`src/rtl/mips_ctrl_defs.sv`:
```
// Shared definitions for the multicycle MIPS control path.
//   - Opcode constants decoded by the main control FSM.
//   - ALU_OP codes (also consumed by the ALU control decoder).
//   - 4-bit state encodings, visible on the debug STATE output.
package mips_ctrl_defs;

    localparam logic [5:0] OP_RTYPE = 6'b000000;
    localparam logic [5:0] OP_LW    = 6'b100011;
    localparam logic [5:0] OP_SW    = 6'b101011;
    localparam logic [5:0] OP_BEQ   = 6'b000100;

    localparam logic [1:0] ALUOP_RTYPE = 2'b00;
    localparam logic [1:0] ALUOP_SW    = 2'b01;
    localparam logic [1:0] ALUOP_LW    = 2'b10;
    localparam logic [1:0] ALUOP_BEQ   = 2'b11;

    typedef enum logic [3:0] {
        StIdle     = 4'd0,
        StFetch    = 4'd1,
        StDecode   = 4'd2,
        StMemAddr  = 4'd3,
        StMemRead  = 4'd4,
        StWbMem    = 4'd5,
        StMemWrite = 4'd6,
        StExecR    = 4'd7,
        StWbR      = 4'd8,
        StBranch   = 4'd9,
        StTrap     = 4'd10
    } ctrl_state_e;

    // States that hold a memory request open and are guarded by the timeout counter.
    function automatic logic is_mem_wait(input ctrl_state_e s);
        return (s == StFetch) || (s == StMemRead) || (s == StMemWrite);
    endfunction

endpackage

```
`src/rtl/ctrl_mem_timeout.sv`:
```
// Memory wait-cycle counter for the multicycle control FSM.
// Ports:
//   i_clk       system clock, rising edge
//   i_rst_n     asynchronous active-low reset (count = 0)
//   i_clr       synchronous clear (priority over i_en)
//   i_en        count one wait cycle
//   o_expired   count has reached MEM_TIMEOUT
module ctrl_mem_timeout #(
    parameter int unsigned MEM_TIMEOUT = 15,
    parameter int unsigned TO_W        = 4
) (
    input  logic i_clk,
    input  logic i_rst_n,
    input  logic i_clr,
    input  logic i_en,
    output logic o_expired
);

    logic [TO_W-1:0] r_count;

    always_ff @(posedge i_clk or negedge i_rst_n) begin
        if (!i_rst_n) begin
            r_count <= '0;
        end else if (i_clr) begin
            r_count <= '0;
        end else if (i_en) begin
            r_count <= r_count + TO_W'(1);
        end
    end

    // The FSM leaves the wait state on expiry, so the count never wraps.
    assign o_expired = (r_count == TO_W'(MEM_TIMEOUT));

endmodule

```
`src/rtl/mips_multicycle_control.sv`:
```
// Main control FSM of the multicycle MIPS datapath.
// Ports:
//   i_clk, i_rst_n        clock, asynchronous active-low reset
//   i_opcode[5:0]         instruction[31:26], stable from DECODE until next FETCH
//   i_zero                ALU zero flag (branch decision)
//   i_mem_ready           memory completes the current request this cycle
//   o_alu_op[1:0]         00 R-type, 01 SW, 10 LW, 11 BEQ
//   o_alu_src_b           0 = register B, 1 = sign-extended immediate
//   o_mem_req, o_mem_we   memory request / write qualifier
//   o_iord                0 = address from PC, 1 = from ALUOut
//   o_ir_write, o_pc_write, o_pc_src   IR/PC load controls, PC source select
//   o_reg_write, o_reg_dst, o_mem_to_reg   register file write controls
//   o_illegal, o_timeout  sticky trap causes
//   o_state[3:0]          current state for debug
module mips_multicycle_control
    import mips_ctrl_defs::*;
#(
    parameter int unsigned MEM_TIMEOUT = 15,
    parameter int unsigned TO_W        = 4
) (
    input  logic       i_clk,
    input  logic       i_rst_n,
    input  logic [5:0] i_opcode,
    input  logic       i_zero,
    input  logic       i_mem_ready,
    output logic [1:0] o_alu_op,
    output logic       o_alu_src_b,
    output logic       o_mem_req,
    output logic       o_mem_we,
    output logic       o_iord,
    output logic       o_ir_write,
    output logic       o_pc_write,
    output logic       o_pc_src,
    output logic       o_reg_write,
    output logic       o_reg_dst,
    output logic       o_mem_to_reg,
    output logic       o_illegal,
    output logic       o_timeout,
    output logic [3:0] o_state
);

    ctrl_state_e r_state, w_state_next;
    logic        r_illegal, r_timeout;
    logic        w_set_illegal, w_set_timeout;
    logic        w_to_clr, w_to_en, w_expired;

    // Counter restarts whenever a memory wait state is freshly entered.
    assign w_to_clr = is_mem_wait(w_state_next) && (w_state_next != r_state);
    assign w_to_en  = is_mem_wait(r_state) && !i_mem_ready;

    ctrl_mem_timeout #(
        .MEM_TIMEOUT (MEM_TIMEOUT),
        .TO_W        (TO_W)
    ) u_timeout (
        .i_clk     (i_clk),
        .i_rst_n   (i_rst_n),
        .i_clr     (w_to_clr),
        .i_en      (w_to_en),
        .o_expired (w_expired)
    );

    always_ff @(posedge i_clk or negedge i_rst_n) begin
        if (!i_rst_n) begin
            r_state   <= StIdle;
            r_illegal <= 1'b0;
            r_timeout <= 1'b0;
        end else begin
            r_state <= w_state_next;
            if (w_set_illegal) r_illegal <= 1'b1;
            if (w_set_timeout) r_timeout <= 1'b1;
        end
    end

    // Next state. In memory states a ready in the expiry cycle wins over the trap.
    always_comb begin
        w_state_next  = r_state;
        w_set_illegal = 1'b0;
        w_set_timeout = 1'b0;
        unique case (r_state)
            StIdle:   w_state_next = StFetch;
            StFetch: begin
                if (i_mem_ready) begin
                    w_state_next = StDecode;
                end else if (w_expired) begin
                    w_state_next  = StTrap;
                    w_set_timeout = 1'b1;
                end
            end
            StDecode: begin
                unique case (i_opcode)
                    OP_RTYPE:     w_state_next = StExecR;
                    OP_LW, OP_SW: w_state_next = StMemAddr;
                    OP_BEQ:       w_state_next = StBranch;
                    default: begin
                        w_state_next  = StTrap;
                        w_set_illegal = 1'b1;
                    end
                endcase
            end
            StMemAddr: w_state_next = (i_opcode == OP_LW) ? StMemRead : StMemWrite;
            StMemRead, StMemWrite: begin
                if (i_mem_ready) begin
                    w_state_next = (r_state == StMemRead) ? StWbMem : StFetch;
                end else if (w_expired) begin
                    w_state_next  = StTrap;
                    w_set_timeout = 1'b1;
                end
            end
            StWbMem:  w_state_next = StFetch;
            StExecR:  w_state_next = StWbR;
            StWbR:    w_state_next = StFetch;
            StBranch: w_state_next = StFetch;
            StTrap:   w_state_next = StTrap;
            default:  w_state_next = StIdle;
        endcase
    end

    // Moore decode of the state register; FETCH and BRANCH PC/IR loads are Mealy.
    always_comb begin
        o_alu_op     = ALUOP_RTYPE;
        o_alu_src_b  = 1'b0;
        o_mem_req    = 1'b0;
        o_mem_we     = 1'b0;
        o_iord       = 1'b0;
        o_ir_write   = 1'b0;
        o_pc_write   = 1'b0;
        o_pc_src     = 1'b0;
        o_reg_write  = 1'b0;
        o_reg_dst    = 1'b0;
        o_mem_to_reg = 1'b0;
        unique case (r_state)
            StFetch: begin
                o_mem_req  = 1'b1;
                o_ir_write = i_mem_ready;
                o_pc_write = i_mem_ready;
            end
            StMemAddr: begin
                o_alu_src_b = 1'b1;
                o_alu_op    = (i_opcode == OP_LW) ? ALUOP_LW : ALUOP_SW;
            end
            StMemRead: begin
                o_mem_req = 1'b1;
                o_iord    = 1'b1;
                o_alu_op  = ALUOP_LW;
            end
            StWbMem: begin
                o_reg_write  = 1'b1;
                o_mem_to_reg = 1'b1;
            end
            StMemWrite: begin
                o_mem_req = 1'b1;
                o_mem_we  = 1'b1;
                o_iord    = 1'b1;
                o_alu_op  = ALUOP_SW;
            end
            StWbR: begin
                o_reg_write = 1'b1;
                o_reg_dst   = 1'b1;
            end
            StBranch: begin
                o_alu_op   = ALUOP_BEQ;
                o_pc_src   = 1'b1;
                o_pc_write = i_zero;
            end
            default: ;
        endcase
    end

    assign o_illegal = r_illegal;
    assign o_timeout = r_timeout;
    assign o_state   = r_state;

endmodule
```
`config.mk`:
```
export PLATFORM = asap7
export DESIGN_NAME = mips_multicycle_control
export DESIGN_NICKNAME = d
export VERILOG_FILES = /design/src/rtl/mips_ctrl_defs.sv /design/src/rtl/ctrl_mem_timeout.sv /design/src/rtl/mips_multicycle_control.sv
export SDC_FILE = /design/constraint.sdc
export NUM_CORES = 1
export LEC_CHECK = 0
export ABC_AREA = 1
export BUFFER_PORTS_ARGS = -buffer_cell BUFx2_ASAP7_75t_R
export CORE_MARGIN = 1.5
export CORE_UTILIZATION = 40
export CORNER = TC
export DETAILED_ROUTE_END_ITERATION = 10
export HOLD_SLACK_MARGIN = 10.0
export PLACE_DENSITY = 0.66
export SLEW_MARGIN = 25
export SYNTH_ARGS = -nofsm -noshare
export SYNTH_HDL_FRONTEND = slang
export SYNTH_SLANG_ARGS = --single-unit
```
`constraint.sdc`:
```
# times in ps, capacitances in fF
create_clock -name i_clk -period 840 [get_ports i_clk]
set_clock_uncertainty 15 [all_clocks]
set_input_delay 42 -clock i_clk [delete_from_list [all_inputs] [get_ports i_clk]]
set_output_delay 42 -clock i_clk [all_outputs]
set_load 1 [all_outputs]
```
# Yosys cells after proc, flatten, opt, wreduce, memory -nomap -nowiden
# Index checks and enable logic that the tools add are counted.
# op_classes
addsub	1
n_eq_ne	18
muxes	26
reduce_logical	16
# op_table
operator	n
$pmux 4 s7	1
$eq 4x3->1 const B	6
$mux 4	5
$eq 4x4->1 const B	4
$mux 1	14
$eq 6x6->1 const B	2
$pmux 4 s3	1
$eq 4x1->1 const B	2
$eq 4x2->1 const B	2
$pmux 2 s4	1
$reduce_or 4->1	2
$eq 6x3->1 const B	1
$logic_not 6->1	1
$reduce_or 2->1	3
$add 4x1->4 const B	1
$logic_not 4->1	1
$logic_or 1x1->1	4
$mux 2	2
$ne 4x4->1	1
$mux 3	1
$reduce_or 3->1	1
$logic_and 1x1->1	2
$pmux 1 s2	1
$reduce_bool 2->1	1
$logic_not 1->1	1
# totals
reg_bits	10
inputBits	10
output_inout_bits	18
wordCells	65

# Depth between registers and ports, before layout
# Gate-level depths: netlist of the first run.
# logic_depth
depth_word	9
depth_mapped	12
ltp_nobuf	11

# By module
# Synthesis of the first run repeated with hierarchy kept, for this count alone.
# hier_totals
hier_cells	164
hier_area_um2	19.581
# by_module_without_submodules
module	instances	cells_each	area_each_um2	seq_area_each_um2
mips_multicycle_control	1	140	15.965	2.274
ctrl_mem_timeout	1	24	3.616	1.516

# Least setup slack after synthesis of the first run
# OpenSTA, ideal clock, no wires.
# synth_timing
kind	register -> register
from	register r_state[0] (netlist: o_state[0])
to	register u_timeout.r_count[2]
setup_time_ps	25.5
arrival_ps	283.4
required_time_ps	799.5
path_slack_ps	516.1
stages_incl_launch_ff	12
n_path_buf	1
period_less_slack_ps	323.9
path_cell_list	DFFASRHQNx1 -> BUFx12f -> INVx11 -> NAND2x2 -> NOR2x2 -> OAI21x1 -> NOR2x1 -> NOR2x1 -> NAND2x2 -> AOI21x1 -> NOR2x2 -> AOI21x1
# synth_between
elab_cells_between_ends	30
classes_between	14 x eq/ne; 6 x mux; 10 x reduce/logical
# synth_lines
item	line	source
start: declaration	mips_multicycle_control.sv:42	ctrl_state_e r_state, w_state_next;
start signal: assignment	mips_multicycle_control.sv:64	r_state <= StIdle;
start signal: assignment	mips_multicycle_control.sv:68	r_state <= w_state_next;
$eq 4x3->1 (tied with other cells)	mips_multicycle_control.sv:79	unique case (r_state)
$reduce_or 4->1 (no line) (tied with other cells)	--	
$pmux 4 s7 (*)	mips_multicycle_control.sv:79	
via w_state_next[0]	mips_multicycle_control.sv:42	
$eq 4x1->1 or $eq 4x3->1 (tied branches)	mips_ctrl_defs.sv:33	return (s == StFetch) || (s == StMemRead) || (s == StMemWrite);
$logic_or 1x1->1 (2 in a row)	mips_ctrl_defs.sv:33	
$logic_and 1x1->1 (*)	mips_multicycle_control.sv:48	assign w_to_clr = is_mem_wait(w_state_next) && (w_state_next != r_state);
$mux 4 or $reduce_bool 2->1 (tied branches)	--	
end signal: assignment	ctrl_mem_timeout.sv:27	r_count <= r_count + TO_W'(1);
end: declaration	ctrl_mem_timeout.sv:19	logic [TO_W-1:0] r_count;
# The timed path passes the listed nets; every way through them passes the cells marked *.
# A chain may end at the register's enable or synchronous reset.

# Worst setup path in the final report of the first run
# layout_timing
from	register r_state[0] (netlist: o_state[0])
to	register u_timeout.r_count[0]
# The elaborated chain is that of the path after synthesis.

==> results.py, run 1 <==
metrics = {
    "critical_path": {
        "crit_buf_inv": 1,
        "crit_chain": "INVx11 -> NAND2x2 -> NOR2x2 -> OAI21x1 -> NOR2x1 -> NOR2x1 -> NAND2x2 -> AOI21x1 -> NOR2x2 -> AOI21x1",
        "r2r_slack_ps": 456,
        "crit_start": "o_state[0]",
        "start_kind": "flip-flop",
        "worst-path-stages": 10,
        "r2r-end": "u_timeout.r_count[0]",
        "critical-path-top-delay-family": "simple AND/OR/NAND/NOR gates",
        "crit_fanout": 10,
        "end_kind": "flip-flop",
        "arrival_ps": 389,
        "r2r_start": "o_state[0]",
        "cpPeakStageDelay_ps": 114,
        "required_ps": 846,
        "slowest_stage": "DFFASRHQNx1",
        "path_class": "reg2reg",
        "reg2reg_depth": 10,
        "crit_path_end": "u_timeout.r_count[0]",
    },
    "job": {
        "drv_cap": 0,
    },
    "route": {
        "drtAntennaViolNets": 0,
        "drc": 0,
        "drtIter0Drc": 17,
        "drt-wirelength-per-cell_um": 1.39,
        "via_per_inst": 5.43,
        "detailedRoute.firstPassIterationCount": 2,
        "routed_wl_um": 309,
        "num_vias": 1212,
    },
    "clock_network": {
        "hold_buffers": 2,
        "cts-root-buf": "BUFx2",
        "cts-resized-gates": 0,
        "path_clk_slew_ps": 19,
        "cts_tree": "done",
        "clkSinkCount": 10,
        "clock_latency_ps": 39,
        "ctsHtreeMaxLevel": 1,
        "cts_buffer_depth": 2,
        "numCtsBuffers": 3,
        "cts_setup_buffers": 0,
    },
    "logic_synthesis": {
        "synthCells": 140,
        "ys_ff_latch": 10,
        "synth_warnings": 1,
        "syn_area_per_cell_um2": 0.120,
        "seq_area_frac_synth_pct": 22.6,
        "synth_area_um2": 16.7,
        "synth_cell_types": 28,
    },
    "global_route": {
        "grt_pass1_wl_um": 539,
        "grt_max_degree": 11,
        "gr-total-overflow": 0,
        "grtUsageTotal_pct": 4.62,
        "grt_pass1_vias": 1246,
    },
    "floorplan": {
        "die_area_um2": 89.6,
        "die_w_um": 9.47,
        "core-area_um2": 39.9,
        "initial_core_util_pct": 41.9,
        "io_pins": 28,
        "die_h_um": 9.47,
        "rows": 23,
    },
    "sta": {
        "tightest_slew_ps": 130,
        "report.final.hold_viol_count": 0,
        "setup_viol": 0,
        "drv_slew": 0,
        "fin_crit_ps": 384,
        "slew_headroom_pct": 59.5,
        "finalSetupTns_ps": 0,
        "timing.fmax_mhz": 2610,
        "hold_slack_ps": 15.0,
        "period_share_pct": 45.7,
        "rsz0062_at_grt": "no",
    },
    "final_layout": {
        "fin_cells": 223,
        "final_common_cell": "BUFx2",
        "final.fill_count": 233,
        "multi_input_area_um2": 10.7,
        "syn_to_final_growth_pct": 19.6,
        "nets": 189,
        "fin_util_pct": 50.2,
        "drive_gt1_share_pct": 30.5,
        "final_cell_mix": "BUFx2 (32), NOR2x1 (27), INVx1 (21)",
        "ff_latch_area_um2": 3.79,
        "finalInstanceArea_um2": 20.0,
        "diodes": 0,
    },
    "place": {
        "gp_congestion": 0.474,
        "port_buffers": 27,
        "placed_cell_area_um2": 19.7,
        "hpwlAfterDp_um": 277,
        "numPlacedInstances": 218,
    },
    "power_and_ir_drop": {
        "power-per-cell-area_nw_per_um2": 6910,
        "ir_worst_vdd_mv": 1.66,
        "leakage_nw": 14.5,
    },
    "run_status": {
        "outcome": "finished clean",
    },
    "worst_hold_path": {
        "hp-class": "in2async",
    },
}
## per-layer routing
metal	global-route usage, %	vias to the layer above	wire (um)
M5	1.90	0	17
M6	0	0	0
M1	-	498	-
M7	0	-	0
M4	1.47	24	26
M2	9.17	618	106
M3	9.84	72	159
## per-stage QoR
step	power, W	setup WS [ps]
final	0.000138	456
after global routing	0.000146	438
after CTS	0.000140	456
after detailed placement	0.000131	456
after global placement	0.000131	461
after floorplan	0.000122	516
## power breakdown
part | leakage [nW] | total (W) | internal (W) | switching [W]
Combinational | 12.6 | 0.000101 | 0.0000378 | 0.0000633
Sequential | 1.67 | 0.0000290 | 0.0000177 | 0.0000113
Clock | 0.205 | 0.00000823 | 0.00000368 | 0.00000455
## flip-flops by register name, indices dropped and copies added, names as in the netlist
name               flops
o_illegal              1
o_state                4
o_timeout              1
u_timeout.r_count      4
## worst reg2reg max path: stages, from the launching register on
cell	delay, ps
DFFASRHQNx1	114
INVx11	22
NAND2x2	21
NOR2x2	20
OAI21x1	59
NOR2x1	29
NOR2x1	21
NAND2x2	12
AOI21x1	18
NOR2x2	19
AOI21x1	16
## final cells by class
| type | count | area share (%) |
|---|---|---|
| timing repair buffer | 29 | 10.6 |
| inverter | 26 | 7.14 |
| multi-input combinational | 99 | 53.4 |
| tap | 46 | 6.70 |
| clock buffer | 3 | 1.09 |
| sequential | 10 | 18.9 |
| tie | 10 | 2.19 |
## cell families (layout without fill, tap and decap cells)
kind of cell           count (synthesis)  count (layout)  share of synthesized area [%]
XOR/XNOR                               1               1                          0.958
flip-flops                            10              10                           22.6
other                                  1              10                          0.261
AO/OA/AOI/OAI                         30              30                           21.5
buffers and inverters                 30              58                           13.2
AND/OR/NAND/NOR                       68              68                           41.4
## Yosys cell counts
library cell / instances / area, um2
INVx1: 21 / 0.919
NAND3x1: 2 / 0.321
INVx8: 1 / 0.146
BUFx4f: 1 / 0.117
NOR3x1: 2 / 0.321
OR4x1: 1 / 0.102
NOR2x2: 3 / 0.437
NAND2x2: 5 / 0.729
BUFx12f: 2 / 0.525
OAI21x1: 10 / 1.17
AND3x1: 1 / 0.0875
AND2x2: 5 / 0.437
OR2x2: 1 / 0.0875
AOI21x1: 9 / 1.05
DFFASRHQNx1: 10 / 3.79
OAI22x1: 4 / 0.583
INVx2: 3 / 0.175
AO221x1: 1 / 0.146
NOR2x1: 27 / 2.36
AOI22x1: 2 / 0.292
INVx11: 1 / 0.190
NAND2x1: 20 / 1.75
OA21x2: 1 / 0.102
XNOR2x2: 1 / 0.160
BUFx6f: 1 / 0.146
TIEHIx1: 1 / 0.0437
NOR3x2: 1 / 0.292
AO21x1: 3 / 0.262
## worst min path at each step
stage / end / depth (start not counted)
global placement: o_timeout / 1
floorplan: o_illegal / 0
global route: o_timeout / 3
CTS: o_state[2] / 3
detailed placement: o_timeout / 1
finish: o_state[2] / 3
No activity file was read; power rests on OpenSTA's default activity.
==> run 2, diff against run 1 <==
- ABC_AREA: 1 -> 0
- PLACE_DENSITY: 0.66 -> 0.68
- clock period: 840 -> 360 ps (I/O delays scaled with it)
==> run 2 against run 1 <==
Effect of this change:
- cell count shrank 12%
- clock power grew to 3.5 times the previous value
- hold slack gained 0.47 ps
- register-to-register slack lost 400 ps
- combinational power grew 81%
- via count shrank 6.0%
- cell area shrank 13%
- clock-buffer cell count grew 1
- global-route usage grew 0.15 points
==> results.py, run 2 <==
metrics = {
    "route": {
        "routed_wl_um": 300,
        "drtAntennaViolNets": 0,
        "via_per_inst": 5.78,
        "num_vias": 1139,
        "detailedRoute.firstPassIterationCount": 2,
        "drc": 0,
        "drt-wirelength-per-cell_um": 1.52,
        "drtIter0Drc": 27,
    },
    "critical_path": {
        "arrival_ps": 304,
        "required_ps": 327,
        "path_class": "reg2out",
        "r2r-end": "u_timeout.r_count[3]",
        "end_kind": "primary output",
        "crit_fanout": 7,
        "start_kind": "flip-flop",
        "r2r_start": "o_state[3]",
        "r2r_slack_ps": 61,
        "reg2reg_depth": 6,
    },
    "sta": {
        "slew_headroom_pct": 76.1,
        "drv_slew": 0,
        "rsz0062_at_grt": "no",
        "report.final.hold_viol_count": 0,
        "fin_crit_ps": 337,
        "tightest_slew_ps": 76.6,
        "finalSetupTns_ps": 0,
        "setup_viol": 0,
        "period_share_pct": 93.5,
        "timing.fmax_mhz": 2970,
    },
    "power_and_ir_drop": {
        "pwr-share-comb_pct": 69.1,
        "p_seq_share_pct": 20.0,
        "power-per-cell-area_nw_per_um2": 15200,
        "leakage_nw": 14.6,
        "pwr-share-clk_pct": 11.0,
        "ir_worst_vdd_mv": 6.46,
        "switching_share_pct": 41.5,
        "p_int_w": 0.000155,
        "p_sw_w": 0.000110,
    },
    "floorplan": {
        "core-area_um2": 30.3,
        "die_area_um2": 75.3,
        "die_h_um": 8.68,
        "initial_core_util_pct": 42.5,
        "die_w_um": 8.68,
        "rows": 20,
        "io_pins": 28,
    },
    "clock_network": {
        "cts-root-buf": "BUFx2",
        "cts_buffer_depth": 2,
        "ctsHtreeMaxLevel": 1,
        "numCtsBuffers": 3,
        "clock_latency_ps": 39,
        "clkSinkCount": 10,
        "path_clk_slew_ps": 20,
        "cts-resized-gates": 0,
        "cts_tree": "done",
    },
    "logic_synthesis": {
        "yosysTopAreaCell": "DFFASRHQNx1",
        "synthArstFlopShare_pct": 100,
        "syn_area_per_cell_um2": 0.117,
        "synth_area_um2": 12.9,
        "synth_warnings": 1,
        "synthCells": 110,
        "seq_area_frac_synth_pct": 29.4,
        "yosysMostFrequentCell": "INVx1",
        "synth_cell_types": 30,
        "synth_top_area_share_pct": 29.4,
        "synthTopCellsByCount": "INVx1 (15), AND2x2 (11), AND3x1 (11)",
        "yosys_most_used_dff": "DFFASRHQNx1",
        "synth_area_leaders": "DFFASRHQNx1 (29%), OA21x2 (7.9%), AND2x2 (7.5%)",
        "ys_ff_latch": 10,
    },
    "final_layout": {
        "final_common_cell": "BUFx2",
        "ff_latch_area_um2": 3.79,
        "diodes": 0,
        "drive_gt1_share_pct": 52.9,
        "fin_cells": 197,
        "final.fill_count": 174,
        "final_cell_mix": "BUFx2 (35), INVx1 (15), AND3x1 (11), AND2x2 (11)",
        "nets": 168,
        "syn_to_final_growth_pct": 34.5,
        "multi_input_area_um2": 7.80,
        "finalInstanceArea_um2": 17.4,
    },
    "worst_hold_path": {
        "holdPathStages": 5,
        "hp-class": "in2reg",
        "hold_path_end": "o_state[0]",
        "min-delay-start": "i_opcode[2]",
    },
    "place": {
        "port_buffers": 27,
        "gp_congestion": 0.487,
        "placed_cell_area_um2": 16.2,
        "numPlacedInstances": 184,
        "hpwlAfterDp_um": 238,
    },
    "run_status": {
        "outcome": "finished clean",
    },
    "global_route": {
        "grt_max_degree": 14,
        "gr-total-overflow": 0,
        "grt_pass1_vias": 1069,
        "grtUsageTotal_pct": 4.78,
        "grt_pass1_wl_um": 481,
    },
    "job": {
        "drv_cap": 0,
    },
}
==> run 2: cell count changes after synthesis, moves of 4 or more <==
cell / change
INVx1: -6
OA211x2: +5
AND3x1: +10
OA21x2: +9
OAI22x1: -4
NOR2x1: -24
AND2x2: +6
NAND2x2: -5
OAI21x1: -9
AOI21x1: -8
AND4x1: +4
AO21x1: +5
NAND2x1: -19
==> run 2: cell type report <==
| cell class | count | share of cell area [%] |
|---|---|---|
| Clock buffer | 4 | 2.27 |
| Inverter | 17 | 4.71 |
| Multi-Input combinational cell | 77 | 45.0 |
| Sequential cell | 10 | 21.8 |
| Tap cell | 40 | 6.72 |
| Tie cell | 10 | 2.52 |
| Timing Repair Buffer | 39 | 17.0 |
==> run 2: timing repair <==
action / 4_1_cts / 5_1_grt
setup buffers: 0 / 4
hold endpoints to repair: 11 / 0
hold buffers: 5 / 0
setup endpoints to repair: 0 / 1
==> run 2: routing by layer <==
metal  wire length, um  part of all wire [%]  GRT usage (%)  vias up
M1                   -                     -              -      462
M2                 108                    36           9.99      577
M3                 148                    49           9.81       77
M4                  26                   8.7          0.906       23
M5                  17                   5.7           2.54        0
M6                   0                     0              0        0
M7                   0                     0              0        -
==> run 2: how the worst max path moves through the flow <==
stage | from | end | slack [ps] | cells after the start
floorplan | o_state[0] | u_timeout.r_count[0] | 71 | 6
global placement | o_state[0] | u_timeout.r_count[3] | 53 | 6
detailed placement | o_state[0] | u_timeout.r_count[3] | 46 | 6
CTS | o_state[0] | o_pc_write | 10 | 7
global route | o_state[0] | o_pc_write | 14 | 7
finish | o_state[0] | o_pc_write | 23 | 7
==> run 2: kinds of logic (layout without fill, tap and decap cells) <==
| group | count (synthesis) | count (layout) | share of synthesized area (%) |
|---|---|---|---|
| other | 1 | 10 | 0.339 |
| buffers and inverters | 22 | 60 | 9.83 |
| DFF | 10 | 10 | 29.4 |
| and+or+nand+nor | 46 | 46 | 33.8 |
| AOI/OAI and AO/OA | 28 | 28 | 22.9 |
| xor gates and xnor gates | 3 | 3 | 3.73 |
==> run 2: worst max-delay path, stage by stage (launching register included) <==
cell and delay, ps:
DFFASRHQNx1 88, BUFx3 34, AND4x1 31, OA21x2 25, NOR3x1 20, AND3x1 24
AO21x1 22, BUFx2 19
==> run 2: power by group through the flow <==
stage / Sequential, W / Clock [W] / Combinational [W]
2_1_floorplan: 0.0000488 / 0 / 0.000140
3_3_place_gp: 0.0000563 / 0 / 0.000168
3_5_place_dp: 0.0000565 / 0 / 0.000168
4_1_cts: 0.0000555 / 0.0000299 / 0.000170
5_1_grt: 0.0000535 / 0.0000315 / 0.000190
6_report: 0.0000528 / 0.0000290 / 0.000183
==> run 2: through the flow <==
stage               hold slack, ps  setup WS (ps)  power, W  util, %
finish                        15.5           23.4  0.000265     57.2
CTS                           14.0           9.86  0.000255     56.1
global route                  15.1           14.3  0.000275     57.2
detailed placement            7.00           46.2  0.000224     53.6
floorplan                    -18.2           71.0  0.000189        -
global placement              6.05           52.6  0.000225     53.6
==> run 3, diff against run 2 <==
- CORE_MARGIN: 1.5 -> default
- PLACE_DENSITY: 0.68 -> 0.7
- clock period: 360 -> 300 ps (I/O delays scaled with it)
==> run 3 against run 2 <==
Effect of this change:
- the run now ends with negative setup slack unresolved
- sequential power grew 6.8%
- wire length is 1.0% lower
- sequential share of layout area down 1.4 points
- critical endpoint unchanged
- largest cell class unchanged
- critical path depth stayed put
- first-iteration DRC count increased by 74%
- total power grew 31%
- core utilization increased by 4.0 points
- cell area grew 7.0%
- register-to-register slack worse by 58 ps
- clock power shrank 24%
==> results.py, run 3 (synthesized netlist as in run 2, its figures left out) <==
metrics = {
    "floorplan": {
        "die_area_um2": 59.0,
        "initial_core_util_pct": 42.5,
        "die_w_um": 7.68,
        "core-area_um2": 30.3,
        "die_h_um": 7.68,
        "rows": 20,
        "io_pins": 28,
    },
    "route": {
        "detailedRoute.firstPassIterationCount": 2,
        "wl_m2_um": 100,
        "drtIter0Drc": 47,
        "drtAntennaViolNets": 0,
        "num_vias": 1205,
        "drc": 0,
        "via_per_inst": 5.77,
        "drt-wirelength-per-cell_um": 1.42,
        "routed_wl_um": 297,
        "m3_wirelength_um": 160,
        "dr_wl_m4_um": 22,
    },
    "power_and_ir_drop": {
        "pwr-share-clk_pct": 6.3,
        "p_int_w": 0.000208,
        "leakage_nw": 16.7,
        "p_seq_share_pct": 16.3,
        "p_sw_w": 0.000139,
        "ir_worst_vdd_mv": 9.62,
        "pwr-share-comb_pct": 77.4,
        "power-per-cell-area_nw_per_um2": 18700,
        "total_power_w": 0.000347,
        "switching_share_pct": 40.0,
    },
    "place": {
        "hpwlAfterDp_um": 230,
        "gp_congestion": 0.476,
        "port_buffers": 27,
        "placed_cell_area_um2": 16.6,
        "numPlacedInstances": 187,
    },
    "final_layout": {
        "final_common_cell": "BUFx2",
        "final.fill_count": 194,
        "final_cell_mix": "BUFx2 (33), BUFx3 (19), INVx1 (14)",
        "diodes": 0,
        "finalInstanceArea_um2": 18.6,
        "nets": 181,
        "drive_gt1_share_pct": 56.8,
        "syn_to_final_growth_pct": 43.8,
        "fin_cells": 209,
    },
    "run_status": {
        "violations": "negative setup slack",
        "outcome": "finished with violations",
    },
    "critical_path": {
        "end_kind": "primary output",
        "cpPeakStageDelay_ps": 76,
        "arrival_ps": 276,
        "crit_fanout": 4,
        "start_kind": "flip-flop",
        "path_class": "reg2out",
        "crit_chain": "INVx3 -> AND4x2 -> AND2x2 -> NOR3x1 -> AND3x1 -> AO21x1 -> BUFx3",
        "slowest_stage": "DFFASRHQNx1",
        "required_ps": 270,
    },
    "sta": {
        "fin_crit_ps": 306,
        "rsz0062_at_grt": "yes",
        "timing.fmax_mhz": 3270,
        "finalSetupTns_ps": -5.92,
        "fin_ws_ps": -5.92,
        "drv_slew": 0,
        "hold_slack_ps": 14.2,
        "tightest_slew_ps": 49.8,
        "slew_headroom_pct": 84.4,
        "period_share_pct": 102,
        "setup_viol": 1,
        "report.final.hold_viol_count": 0,
    },
    "clock_network": {
        "cts-root-buf": "BUFx2",
        "clkSinkCount": 10,
        "ctsHtreeMaxLevel": 1,
        "cts_tree": "done",
        "path_clk_slew_ps": 17,
        "cts_buffer_depth": 2,
        "clock_latency_ps": 38,
        "numCtsBuffers": 3,
    },
    "global_route": {
        "grt_pass1_vias": 1145,
        "grt_pass1_wl_um": 482,
        "gr-total-overflow": 0,
        "grt_max_degree": 11,
        "grtUsageTotal_pct": 6.25,
    },
    "worst_hold_path": {
        "hp-class": "in2reg",
    },
    "job": {
        "drv_cap": 0,
    },
}
run 3: critical path, delay by kind of cell, from the launching register on:
family,cells,cell delay [ps]
and+or+nand+nor,4,101
DFF,1,76
buffers and inverters,2,36
AOI/OAI and AO/OA,1,23
run 3: power groups by stage:
stage	Clock (W)	Sequential [W]	Combinational, W
final	0.0000220	0.0000564	0.000268
after global routing	0.0000238	0.0000568	0.000278
after CTS	0.0000224	0.0000565	0.000254
after detailed placement	0	0.0000595	0.000218
after global placement	0	0.0000595	0.000217
after floorplan	0	0.0000586	0.000168
run 3: metal layers:
metal / track usage, % / share of wire [%] / up-vias
M7: 0 / 0 / -
M6: 0 / 0 / 0
M5: 2.24 / 4.4 / 0
M4: 2.19 / 7.4 / 19
M3: 13.5 / 54 / 74
M2: 12.5 / 34 / 625
M1: - / - / 487
run 3: layout make-up:
class	count	area [um2]	area share, %
clock buffer	3	0.219	1.18
inverter	17	0.860	4.63
multi-input combinational	77	7.80	42.0
sequential	10	3.79	20.4
tap	40	1.17	6.28
tie	10	0.437	2.36
timing repair buffer	52	4.29	23.1
run 3: path summary, 6_finish.rpt:
| kind | cells past startpoint | slack [ps] | start | end |
|---|---|---|---|---|
| max in group asynchronous | 5 | 233 | i_rst_n | o_state[0] |
| min in group asynchronous | 5 | 21 | i_rst_n | u_timeout.r_count[0] |
| setup reg to reg | 8 | 3 | o_state[0] | u_timeout.r_count[3] |
| setup / recovery | 7 | -6 | o_state[1] | o_pc_write |
| hold reg to reg | 2 | 56 | o_timeout | o_timeout |
| hold / removal | 5 | 14 | i_opcode[4] | o_state[0] |
run 3: stage by stage:
step,worst slack [ps],util (%)
after floorplan,11.0,-
after global placement,17.5,54.6
after detailed placement,16.0,54.6
after CTS,-5.07,59.8
after global routing,-13.5,61.2
final,-5.92,61.2
run 3: timing repair:
item,in CTS,in global routing
hold buffers,4,0
hold endpoints to repair,10,0
setup buffers,11,4
gates resized for setup,3,1
pin swaps,4,4
setup endpoints to repair,2,2
